File: src/rtl/hazard_scoreboard.sv
// -----------------------------------------------------------------------------
// hazard_scoreboard
//
// Hazard-detection companion to the decode stage. It keeps a private shadow
// of the instructions that decode has issued into the EX and MEM stages. Each
// cycle it compares their destinations against the source registers of the
// instruction now sitting in decode. When a consumer would read a value that
// is not yet available, it raises `hazard`. That signal stalls fetch, IF/ID
// and decode, and the scoreboard inserts a bubble into its own EX slot.
//
// A saturating counter, `stallCount`, records how many cycles were lost to
// stalls. It is for performance measurement only.
//
// Build option (macro HAZARD_FORWARDING_EN):
//   undefined : no forwarding datapath. Any in-flight writer in EX or MEM
//               blocks a dependent reader (2 stall cycles from EX, 1 from MEM).
//   defined   : the datapath forwards from MEM and WB. Only a load in EX
//               blocks a dependent reader (1 stall cycle, load-use).
//   Ports and counter behaviour are identical in both builds.
//
// Parameters:
//   CNT_W       width of the stall-cycle counter.
//
// Ports:
//   clk         clock; all state updates on the rising edge.
//   rst         asynchronous active-high reset.
//   idTwoSrc    decode instruction also reads idRdm.
//   idRn        first source register of the decode instruction.
//   idRdm       second source register (Rm, or Rd for stores).
//   idDest      destination register issued from decode.
//   idWbEn      decode instruction writes back (already condition-gated).
//   idMemRead   decode instruction is a load.
//   flush       taken branch; the decode-slot instruction is squashed.
//   clrStats    synchronous clear of stallCount.
//   hazard      stall request to fetch, IF/ID and decode (combinational).
//   stallCount  saturating count of cycles with hazard = 1.
// -----------------------------------------------------------------------------
module hazard_scoreboard #(
  parameter int CNT_W = 16
) (
  input  logic             clk,
  input  logic             rst,
  input  logic             idTwoSrc,
  input  logic [3:0]       idRn,
  input  logic [3:0]       idRdm,
  input  logic [3:0]       idDest,
  input  logic             idWbEn,
  input  logic             idMemRead,
  input  logic             flush,
  input  logic             clrStats,
  output logic             hazard,
  output logic [CNT_W-1:0] stallCount
);

  // One in-flight writer as decode saw it when it was issued.
  typedef struct packed {
    logic       valid;    // slot holds an instruction that writes back
    logic [3:0] dest;     // destination register (meaningless when !valid)
    logic       memRead;  // instruction is a load
  } slot_t;

  localparam slot_t BUBBLE = '{valid: 1'b0, dest: 4'd0, memRead: 1'b0};

  slot_t exSlot;
  slot_t memSlot;
  slot_t exNext;

  logic exMatch;
  logic memMatch;
  logic insertBubble;

  // True when the writer in `s` produces a register that the decode
  // instruction reads. R15 is compared like any other register; decode
  // handles PC reads before they ever reach this block.
  function automatic logic slotMatch(
    input slot_t      s,
    input logic       twoSrc,
    input logic [3:0] rn,
    input logic [3:0] rdm
  );
    return s.valid & ((s.dest == rn) | (twoSrc & (s.dest == rdm)));
  endfunction

  assign exMatch  = slotMatch(exSlot,  idTwoSrc, idRn, idRdm);
  assign memMatch = slotMatch(memSlot, idTwoSrc, idRn, idRdm);

  // There is no WB-slot check. The register file writes in the first half of
  // WB and decode reads in the same cycle, so a WB producer is already
  // visible to decode.
`ifdef HAZARD_FORWARDING_EN
  // MEM and WB results are forwarded. Only a load still in EX cannot
  // supply its data in time for the dependent instruction.
  assign hazard = exSlot.memRead & exMatch;
`else
  // No forwarding: any pending writer blocks the reader until it retires
  // past MEM.
  assign hazard = exMatch | memMatch;
`endif

  // A stall and a squash both turn the decode slot into a single bubble.
  // When both happen in the same cycle, only one bubble results.
  assign insertBubble = hazard | flush;

  // Writers are recorded by their write-back enable. An instruction that
  // does not write back is stored as a bubble. Its dest is still captured,
  // but it is never used because valid is 0.
  always_comb begin
    exNext = BUBBLE;
    if (!insertBubble) begin
      exNext.valid   = idWbEn;
      exNext.dest    = idDest;
      exNext.memRead = idMemRead;
    end
  end

  // Shadow pipeline. MEM always takes the old EX contents. A flush never
  // touches EX or MEM, because those instructions are older than the branch
  // and still complete. Bubbles are invalid, so repeated stalls always drain.
  // NOTE: state registers use non-blocking assignments so that memSlot
  // samples the pre-edge value of exSlot regardless of statement order.
  always_ff @(posedge clk or posedge rst) begin
    if (rst) begin
      exSlot  <= BUBBLE;
      memSlot <= BUBBLE;
    end else begin
      memSlot <= exSlot;
      exSlot  <= exNext;
    end
  end

  // Stall-cycle counter. clrStats takes priority over counting. The counter
  // sticks at all ones instead of wrapping, so a long run never reads back
  // as a small number.
  always_ff @(posedge clk or posedge rst) begin
    if (rst) begin
      stallCount <= '0;
    end else if (clrStats) begin
      stallCount <= '0;
    end else if (hazard && !(&stallCount)) begin
      stallCount <= stallCount + 1'b1;
    end
  end

endmodule

File: config.mk
export PLATFORM = asap7
export DESIGN_NAME = hazard_scoreboard
export DESIGN_NICKNAME = d
export VERILOG_FILES = /design/src/rtl/hazard_scoreboard.sv
export SDC_FILE = /design/constraint.sdc
export NUM_CORES = 1
export LEC_CHECK = 0
export BUFFER_PORTS_ARGS = -buffer_cell BUFx2_ASAP7_75t_R
export CAP_MARGIN = 10
export CORE_MARGIN = 1
export CORE_UTILIZATION = 50
export CORNER = WC
export CTS_CLUSTER_DIAMETER = 20
export DETAILED_ROUTE_END_ITERATION = 10
export HOLD_SLACK_MARGIN = 2.0
export PLACE_DENSITY_LB_ADDON = 0.25
export SETUP_SLACK_MARGIN = 30.0
export SYNTH_ARGS = -nofsm -noshare
export SYNTH_HDL_FRONTEND = slang
export SYNTH_SLANG_ARGS = --single-unit
export TNS_END_PERCENT = 1
File: constraint.sdc
# times in ps, capacitances in fF
create_clock -name clk -period 665 [get_ports clk]
set_input_delay 199.5 -clock clk [delete_from_list [all_inputs] [get_ports clk]]
set_output_delay 199.5 -clock clk [all_outputs]
set_load 5 [all_outputs]
-- Word level (Yosys, flattened, before mapping)
Cells that the tools add are included.
- flip-flop bits (word level): 26
- output and inout port bits: 17
- add/subtract/negate cells: 1
- equality and inequality tests: 4
- mux-type cells: 3
- bitwise operators: 8
- reductions and logical operators: 4
- operators by type and width (cell ; number):
    16-bit two-way mux ; 2
    16-bit by 1-bit adder with 16-bit output (second input constant) ; 1
    4-bit equality test ; 4
    16-bit AND reduction ; 1
    6-bit two-way mux ; 1
    1-bit AND ; 4
    1-bit OR ; 4
    2-bit nonzero test ; 1
    1-bit logical AND ; 1
    1-bit logical NOT ; 1

-- Depth between registers and ports, before layout
Gate-level depths: netlist of run 1.
- word-level depth: 8
- gate-level depth with buffers: 8
- mapped depth without buffers: 6

-- Least setup slack after synthesis of run 1
OpenSTA, ideal clock, no wires.
- path kind: input-to-output
- start point: input port idRn[2]
- end point: output port hazard
- arrival time: 497.7 ps
- required time: 465.5 ps
- path slack: -32.2 ps
- cell stages on the path: 6
- path buffers: 1
- path through: XNOR2x2 > OR5x2 > OA21x2 > AND2x4 > BUFx2 > INVx1
- longest elaborated chain between the ends: 4
- elaborated cells between the ends (all ways): 7
- classes of those cells: eq/ne (2); bitwise (5)
- RTL lines (element ; RTL line ; text):
    start: declaration ; 44 ; input logic [3:0] idRn,
    4-bit equality test ; 81 ; return s.valid & ((s.dest == rn) | (twoSrc & (s.dest == rdm)));
    1-bit OR ; 81 ;
    1-bit AND ; 81 ;
    1-bit OR * ; 97 ; assign hazard = exMatch | memMatch;
    end: declaration ; 51 ; output logic hazard,
Mark *: on every way between the ends. The rest lies on a longest branch, timed or not.

-- Final worst setup path of run 1
- start point: input port idRn[3]
- end point: output port hazard
The elaborated chain is that of the path after synthesis.

==> results of run 1 <==
## how the worst max path moves through the flow
stage	from	endpoint
floorplan	idRn[0]	hazard
global placement	idRn[0]	hazard
detailed placement	idRn[0]	hazard
CTS	idRn[2]	hazard
global route	idRn[3]	hazard
finish	idRn[3]	hazard
## layout make-up
type / instances / area, um2
flip-flops and latches: 26 / 9.856
multi-input cells: 84 / 10.12
clock buffers: 3 / 0.2187
inverters: 30 / 1.414
fillers: 237 / 15.13
well taps: 48 / 1.400
tie cells: 26 / 1.137
repair buffers: 39 / 3.762
## worst max-delay path: stages
cell,delay (ps)
BUFx12f,17
XNOR2x2,50
OR5x2,84
OA21x2,34
AND2x4,36
INVx8,12
BUFx12f,23
## cell families (layout without fill, tap and decap cells)
kind of cell,Yosys count,after routing,share of synthesized area
buffers and inverters,41,72,0.1119
and+or+nand+nor,39,39,0.1837
AOI/OAI and AO/OA,32,32,0.1727
DFF,26,26,0.4373
xor gates and xnor gates,13,13,0.09250
other,1,26,0.001940
## per-layer routing
metal | vias to the layer above | wire length [um]
M1 | 592 | -
M2 | 892 | 151
M3 | 104 | 227
M4 | 17 | 33
M5 | 0 | 14
M6 | 0 | 0
M7 | - | 0
## through the flow
stage | utilization | worst slack (ps) | instances
final | 0.6484 | 6.896 | 256
after global routing | 0.6484 | 2.414 | 256
after CTS | 0.6457 | 6.764 | 256
after detailed placement | 0.6236 | -17.12 | 253
after global placement | 0.6236 | -16.93 | 253
after floorplan | - | 16.34 | 177
## cell usage in the layout (no fill, tap or decap), types with 2 or more instances in the layout
cell / n
BUFx2: 35
INVx1: 29
DFFASRHQNx1: 26
TIEHIx1: 26
XNOR2x2: 13
OR3x1: 13
AND3x1: 9
OA211x2: 8
AO21x1: 7
OAI21x1: 5
OA21x2: 4
BUFx12f: 4
OR5x2: 3
OR4x2: 3
AOI21x1: 3
AO31x2: 3
OR2x2: 2
NOR2x1: 2
BUFx6f: 2
## flip-flops by register name (all words and copies together) (netlist names)
register / flops
memSlot: 5
exSlot: 5
stallCount: 16
## repair_timing
action,CTS,global route
setup endpoints to repair,1,1
cloned,0,0
gates resized for setup,19,1
hold endpoints to repair,0,0
pin swaps,11,3
## power by group through the flow
stage          combinational [mW]  clock, mW  sequential [mW]
2_1_floorplan             0.00857          0           0.0242
3_3_place_gp               0.0109          0           0.0243
3_5_place_dp               0.0111          0           0.0244
4_1_cts                    0.0122     0.0140           0.0237
5_1_grt                    0.0130     0.0146           0.0237
6_report                   0.0125     0.0138           0.0237
==> reports/metrics.csv, run 1 <==
stage,metric,value,unit
worst_hold_path,whs_path_depth,1,
cts,cts.path.max_buffers,2,
synth,syn-cell-area,22.54,um2
worst_setup_path,r2r_cells,6,
place,port_buffers,34,
finish,diodes,0,
detailed_routing,vias,1605,
global_route,track_usage,0.07016,
finish,final_area,27.91,um2
status,outcome,finished clean,
worst_setup_path,start_kind,input port,
timing,fin_crit,658.1,ps
worst_setup_path,endpoint_kind,output port,
timing,relSlewSlack,0.4823,
pwr,powerDensity,1790,nW/um2
floorplanning,initial_core_util,0.5237,
place,placed_cell_area,26.84,um2
worst_hold_path,whs_endpoint,memSlot[5]$_DFF_PP0_,
worst_setup_path,r2r-start,stallCount[4]$_DFFE_PP0P_,
global_route,grt.overflow.total,0,
synth,synth_cells,152,
timing,worst_slew_pin_slew,165.7,ps
cts,htreeDepth,1,
timing,finalCritPeriodShare,0.9896,
global_route,m3_usage,0.1575,
pwr,p_int,32.98,uW
global_route,grt_pass1_vias,1567,
worst_setup_path,cp.arrival,459,ps
finish,fin_nets,229,
timing,slew_viol_final,0,
synth,synth_top_area_share,0.4373,
worst_setup_path,reg2reg_slack,129,ps
worst_hold_path,hp-class,reg2reg,
worst_setup_path,cp_max_fo,2,
synth,async_flop_share,1.000,
global_route,grtUsagem2,0.1381,
pwr,peakVddDrop,660.0,uV
place,gp_congestion,0.5253,
timing,finalClockSkew,7.257,ps
worst_setup_path,crit_type,in2out,
synth,synth_top_area_cell,DFFASRHQNx1,
worst_setup_path,cp.required,466,ps
worst_hold_path,hp-start,exSlot[5]$_DFF_PP0_,
detailed_routing,routedWlPerCell,1.668,um
pwr,p_sw_frac,0.3335,
cts,cts_tree,built,
detailed_routing,avgViaCountPerCell,6.270,
cts,root_buffer,BUFx2,
global_route,grt_max_degree,16,
cts,clk_latency,73,ps
worst_setup_path,reg2reg_to,stallCount[12]$_DFFE_PP0P_,
finish,area_growth,23.80,%
synth,synth_ff_type,DFFASRHQNx1,
detailed_routing,wirelength,427,um
synth,synth_common_cells,"INVx1 (30), DFFASRHQNx1 (26), OR3x1 (13), XNOR2x2 (13), AND3x1 (9)",
cts,clk_pin_slew,63,ps
pwr,seq_power_share,0.474,
timing,tns,0,ps
detailed_routing,drtAntennaViolNets,0,
pwr,power,49.94,uW
floorplanning,die_area,75.93,um2
cts,clock_sinks,26,
floorplanning,ios,36,
global_route,grt_busiest_layer,M3,
finish,drive_above_1_share,0.4038,
synth,ys_seq_area_frac,0.4373,
floorplanning,die_h,8.714,um
pwr,cellLeakagePower,306.6,nW
timing,holdWs,83.11,ps
flow_run,maxCapViolations,0,
synth,syn_avg_cell_area,0.1483,um2
floorplanning,num_rows,24,
pwr,pwr-share-comb,0.250,
cts,holdBufCountCts,0,
timing,rsz0062_at_grt,yes,
floorplanning,core,43.04,um2
detailed_routing,drcViolationCount,0,
floorplanning,fp.dieW,8.714,um
timing,final-setup-viol-count,0,
detailed_routing,initialDrtViolationCount,13,
synth,ys_ff_latch,26,
detailed_routing,firstDrtPassIters,2,
pwr,p_switching,16.66,uW
place,hpwl,332.6,um
synth,synthDistinctLibCells,28,
timing,max_freq,1520,MHz
global_route,grt_use_m4,0.02145,
timing,hold_viol,0,
pwr,clkPwrFrac,0.276,
cts,cts_setup_buffers,0,
synth,synth_most_common_cell,INVx1,
cts,numCtsBuffers,3,
synth,ys_top_cells_by_area,"DFFASRHQNx1 (44%), XNOR2x2 (9.2%), INVx1 (5.8%)",
synth,yosysWarnings,1,
global_route,grt_first_pass_wirelength,694,um
No activity file was read; power rests on OpenSTA's default activity.
==> inputs of run 2 (changes only) <==
--- a/config.mk
+++ b/config.mk
@@ -12,6 +12,7 @@
 export CORNER = WC
 export CTS_CLUSTER_DIAMETER = 20
 export DETAILED_ROUTE_END_ITERATION = 10
+export GPL_TIMING_DRIVEN = 0
 export HOLD_SLACK_MARGIN = 2.0
 export PLACE_DENSITY_LB_ADDON = 0.25
 export SETUP_SLACK_MARGIN = 30.0
==> reports/metrics.csv, run 2 (same netlist as run 1, synthesis figures left out) <==
stage,metric,value,unit
status,outcome,"finished, violations left",
status,violations,negative setup slack,
finish,fill_cells,218,
timing,finalClockSkew,9.098,ps
worst_setup_path,crit_type,in2out,
worst_setup_path,start_kind,input port,
detailed_routing,initialDrtViolationCount,53,
pwr,powerDensity,1772,nW/um2
timing,setup_slack,-12.90,ps
floorplanning,core,43.04,um2
timing,finalCritPeriodShare,1.019,
detailed_routing,drcViolationCount,0,
global_route,grt_pass1_vias,1621,
cts,cts_tree,built,
floorplanning,die_h,8.714,um
finish,reg_top3,"stallCount: 16 flops, exSlot: 5 flops, memSlot: 5 flops",
cts,root_buffer,BUFx2,
floorplanning,ios,36,
detailed_routing,drtAntennaViolNets,0,
global_route,track_usage,0.07239,
global_route,grt.overflow.total,0,
worst_hold_path,hp-class,reg2reg,
worst_setup_path,cp.arrival,478,ps
cts,clock_sinks,26,
place,port_buffers,34,
detailed_routing,avgViaCountPerCell,5.978,
finish,diodes,0,
finish,final_util,0.6850,
global_route,grt_first_pass_wirelength,718,um
finish,final_area,29.48,um2
place,hpwl,337.9,um
timing,relSlewSlack,0.5916,
flow_run,maxCapViolations,0,
place,placed_cell_area,28.10,um2
worst_setup_path,cp.required,466,ps
cts,holdBufCountCts,0,
timing,worst_slew_pin_slew,130.7,ps
cts,htreeDepth,1,
timing,rsz0062_at_grt,yes,
finish,final_common_cell,BUFx2,
detailed_routing,routedWlPerCell,1.574,um
place,place_ws,-59.18,ps
timing,max_freq,1475,MHz
finish,instances_no_fill,270,
cts,cts.path.max_buffers,2,
detailed_routing,routedLengthm2,146,um
finish,largest_register_ffs,16,
worst_setup_path,cp_max_fo,2,
floorplanning,fp.dieW,8.714,um
finish,drive_above_1_share,0.4414,
floorplanning,initial_core_util,0.5237,
timing,fin_crit,677.9,ps
detailed_routing,vias,1614,
finish,area_growth,30.79,%
finish,fin_nets,242,
floorplanning,die_area,75.93,um2
detailed_routing,m3_length,217,um
detailed_routing,firstDrtPassIters,2,
detailed_routing,routed-wl-m4,45,um
timing,final-setup-viol-count,1,
cts,clk_latency,77,ps
timing,hold_viol,0,
pwr,peakVddDrop,663.7,uV
timing,tns,-12.90,ps
worst_setup_path,endpoint_kind,output port,
detailed_routing,wirelength,425,um
finish,layout_common_cells,"BUFx2 (38), INVx1 (29), DFFASRHQNx1 (26), TIEHIx1 (26)",
cts,clk_pin_slew,68,ps
place,post-place-cells,261,
pwr,cellLeakagePower,359.0,nW
place,gp_congestion,0.4972,
timing,slew_viol_final,0,
finish,largest_register,stallCount,
floorplanning,num_rows,24,
global_route,grt_max_degree,16,
cts,numCtsBuffers,3,
==> run 2: path summary, 6_finish.rpt <==
| path | depth (start not counted) | start | endpoint | slack, ps |
|---|---|---|---|---|
| max | 8 | idRn[3] | hazard | -13 |
| min | 1 | exSlot[5]$_DFF_PP0_ | memSlot[5]$_DFF_PP0_ | 85 |
| max reg2reg | 7 | stallCount[4]$_DFFE_PP0P_ | stallCount[9]$_DFFE_PP0P_ | 124 |
| min reg2reg | 1 | exSlot[5]$_DFF_PP0_ | memSlot[5]$_DFF_PP0_ | 85 |
| max in group asynchronous | 3 | rst | stallCount[11]$_DFFE_PP0P_ | 426 |
| min in group asynchronous | 2 | rst | stallCount[8]$_DFFE_PP0P_ | 138 |
==> run 2: critical path, stage by stage <==
cell     delay [ps]
BUFx12f          17
XNOR2x2          50
OR5x2            85
OA21x2           34
AND2x4           32
BUFx12f          27
INVx8             9
BUFx12f          22
==> run 2: report_power, final <==
group,switching (mW),leakage [nW],internal (mW)
Combinational,0.00574,305,0.00721
Clock,0.0111,3.89,0.00424
Sequential,0.000934,50.1,0.0227
Total,0.0178,359,0.0341
==> run 2: area by class of cell <==
class / instances / area, um2 / area share
plain buffers: 11 / 1.400 / 0.04748
clock buffers: 3 / 0.2187 / 0.007418
clock inverters: 1 / 0.07290 / 0.002473
inverters: 30 / 1.414 / 0.04797
multi-input cells: 84 / 10.12 / 0.3432
flip-flops and latches: 26 / 9.856 / 0.3343
well taps: 48 / 1.400 / 0.04748
tie cells: 26 / 1.137 / 0.03858
repair buffers: 41 / 3.864 / 0.1311
==> run 2: repair_timing <==
item                                    4_1_cts  5_1_grt
pin swaps                                    12        0
gates resized for setup                      19        0
endpoints found under the setup margin        1        1
setup buffers                                 4        1
==> run 2: routing by layer <==
metal,GRT usage,vias up,share of wire
M1,-,620,-
M2,0.1549,871,0.34
M3,0.1513,104,0.51
M4,0.02198,19,0.11
M5,0.02357,0,0.035
M6,0,0,0
M7,0,-,0
==> run 2: per-stage QoR <==
step | hold WS (ps) | power, mW
final | 85.10 | 0.05224
after global routing | 86.79 | 0.05404
after CTS | 83.43 | 0.05213
after detailed placement | 85.73 | 0.03607
after global placement | 81.15 | 0.03545
after floorplan | 77.13 | 0.03280
==> inputs of run 3 (changes only) <==
==> constraint.sdc (replaced) <==
# times in ps, capacitances in fF
create_clock -name clk -period 670 [get_ports clk]
set_input_delay 201 -clock clk [delete_from_list [all_inputs] [get_ports clk]]
set_output_delay 201 -clock clk [all_outputs]
set_load 5 [all_outputs]
==> reports/metrics.csv, run 3 (same netlist as run 1, synthesis figures left out) <==
stage,metric,value,unit
status,outcome,"finished, violations left",
status,violations,negative setup slack,
timing,fin_crit,681.0,ps
floorplanning,num_rows,24,
finish,diodes,0,
timing,worst_slew_pin_slew,131.1,ps
flow_run,maxCapViolations,0,
timing,slew_viol_final,0,
cts,clock_sinks,26,
place,hpwl,337.9,um
cts,htreeDepth,1,
floorplanning,die_area,75.93,um2
finish,layout_common_cells,"BUFx2 (37), INVx1 (29), DFFASRHQNx1 (26), TIEHIx1 (26)",
finish,area_growth,30.46,%
place,post-place-cells,261,
pwr,power,51.71,uW
detailed_routing,vias,1581,
worst_setup_path,cp.required,469,ps
floorplanning,ios,36,
worst_hold_path,hp-class,reg2reg,
finish,drive_above_1_share,0.4389,
cts,holdBufCountCts,0,
timing,final-setup-viol-count,1,
global_route,grt_pass1_vias,1621,
detailed_routing,initialDrtViolationCount,41,
global_route,grt_max_degree,16,
timing,relSlewSlack,0.5904,
finish,largest_register,stallCount,
pwr,powerDensity,1758,nW/um2
finish,final_common_cell,BUFx2,
floorplanning,fp.dieW,8.714,um
worst_setup_path,start_kind,input port,
worst_setup_path,crit_path_start,idRn[3],
worst_setup_path,cp.arrival,480,ps
worst_setup_path,cp_max_fo,2,
cts,cts_tree,built,
timing,max_freq,1468,MHz
cts,clk_pin_slew,67,ps
cts,numCtsBuffers,3,
cts,clk_latency,77,ps
finish,largest_register_ffs,16,
place,gp_congestion,0.4972,
worst_setup_path,crit_type,in2out,
global_route,grt.overflow.total,0,
worst_hold_path,hp-start,exSlot[5]$_DFF_PP0_,
pwr,peakVddDrop,654.2,uV
detailed_routing,avgViaCountPerCell,5.877,
detailed_routing,firstDrtPassIters,3,
worst_setup_path,endpoint_kind,output port,
worst_setup_path,r2r-start,stallCount[4]$_DFFE_PP0P_,
cts,cts.path.max_buffers,2,
timing,hold_viol,0,
timing,rsz0062_at_grt,yes,
pwr,cellLeakagePower,358.0,nW
finish,fin_nets,241,
global_route,grt_first_pass_wirelength,718,um
detailed_routing,wirelength,425,um
global_route,track_usage,0.07239,
floorplanning,die_h,8.714,um
timing,finalCritPeriodShare,1.016,
place,port_buffers,34,
finish,reg_top3,"stallCount: 16 flops, exSlot: 5 flops, memSlot: 5 flops",
timing,setup_slack,-11.03,ps
cts,root_buffer,BUFx2,
timing,tns,-11.03,ps
timing,finalClockSkew,9.574,ps
detailed_routing,drtAntennaViolNets,0,
floorplanning,initial_core_util,0.5237,
detailed_routing,routedWlPerCell,1.580,um
floorplanning,core,43.04,um2
finish,instances_no_fill,269,
detailed_routing,drcViolationCount,0,
run 3: cell count changes in the layout (fill, tap and decap cells not counted), sizes merged:
cell  previous run  this run
BUF             55        54
run 3: through the flow:
stage / cell area (um2) / setup slack [ps] / util / hold WS (ps)
finish: 29.41 / -11.03 / 0.6833 / 84.61
global route: 29.41 / -14.64 / 0.6833 / 86.79
CTS: 29.41 / -9.884 / 0.6833 / 83.43
detailed placement: 28.10 / -57.18 / 0.6528 / 85.73
global placement: 27.80 / -56.49 / 0.6460 / 81.15
floorplan: 23.93 / 18.34 / - / 77.13
run 3: layer usage:
layer	global-route usage	wire [um]	share of wire
M6	0	0	0
M2	0.1549	148	0.35
M7	0	0	0
M4	0.02198	41	0.096
M5	0.02357	15	0.035
M3	0.1513	220	0.52
run 3: critical path, stage by stage:
cell and delay, ps:
BUFx12f 17, XNOR2x2 50, OR5x2 85, OA21x2 34
AND2x4 32, BUFx12f 27, INVx8 9, BUFx12f 22
run 3: layout make-up:
cell class	instances	area [um2]
clock inverters	1	0.07290
tie cells	26	1.137
clock buffers	3	0.2187
repair buffers	40	3.791
multi-input cells	84	10.12
flip-flops and latches	26	9.856
fillers	218	13.63
well taps	48	1.400
plain buffers	11	1.400
inverters	30	1.414
run 3: timing repair:
action | 4_1_cts | 5_1_grt
endpoints found under the setup margin | 1 | 1
setup buffers | 4 | 0
resized for setup | 19 | 0
pin swaps | 12 | 0
run 3: worst paths after layout:
path	to	slack (ps)	cells past startpoint
max in group asynchronous	stallCount[12]$_DFFE_PP0P_	431	3
worst max-delay path	hazard	-11	8
worst min-delay path	memSlot[5]$_DFF_PP0_	85	1
worst min register to register	memSlot[5]$_DFF_PP0_	85	1
min in group asynchronous	stallCount[8]$_DFFE_PP0P_	137	2
worst max register to register	stallCount[9]$_DFFE_PP0P_	127	7
run 3: power breakdown:
| part | switching, mW | internal [mW] | leakage, nW | total [mW] |
|---|---|---|---|---|
| registers | 0.000934 | 0.0225 | 50.1 | 0.0235 |
| clock network | 0.0110 | 0.00421 | 3.89 | 0.0152 |
| logic | 0.00565 | 0.00709 | 304 | 0.0130 |
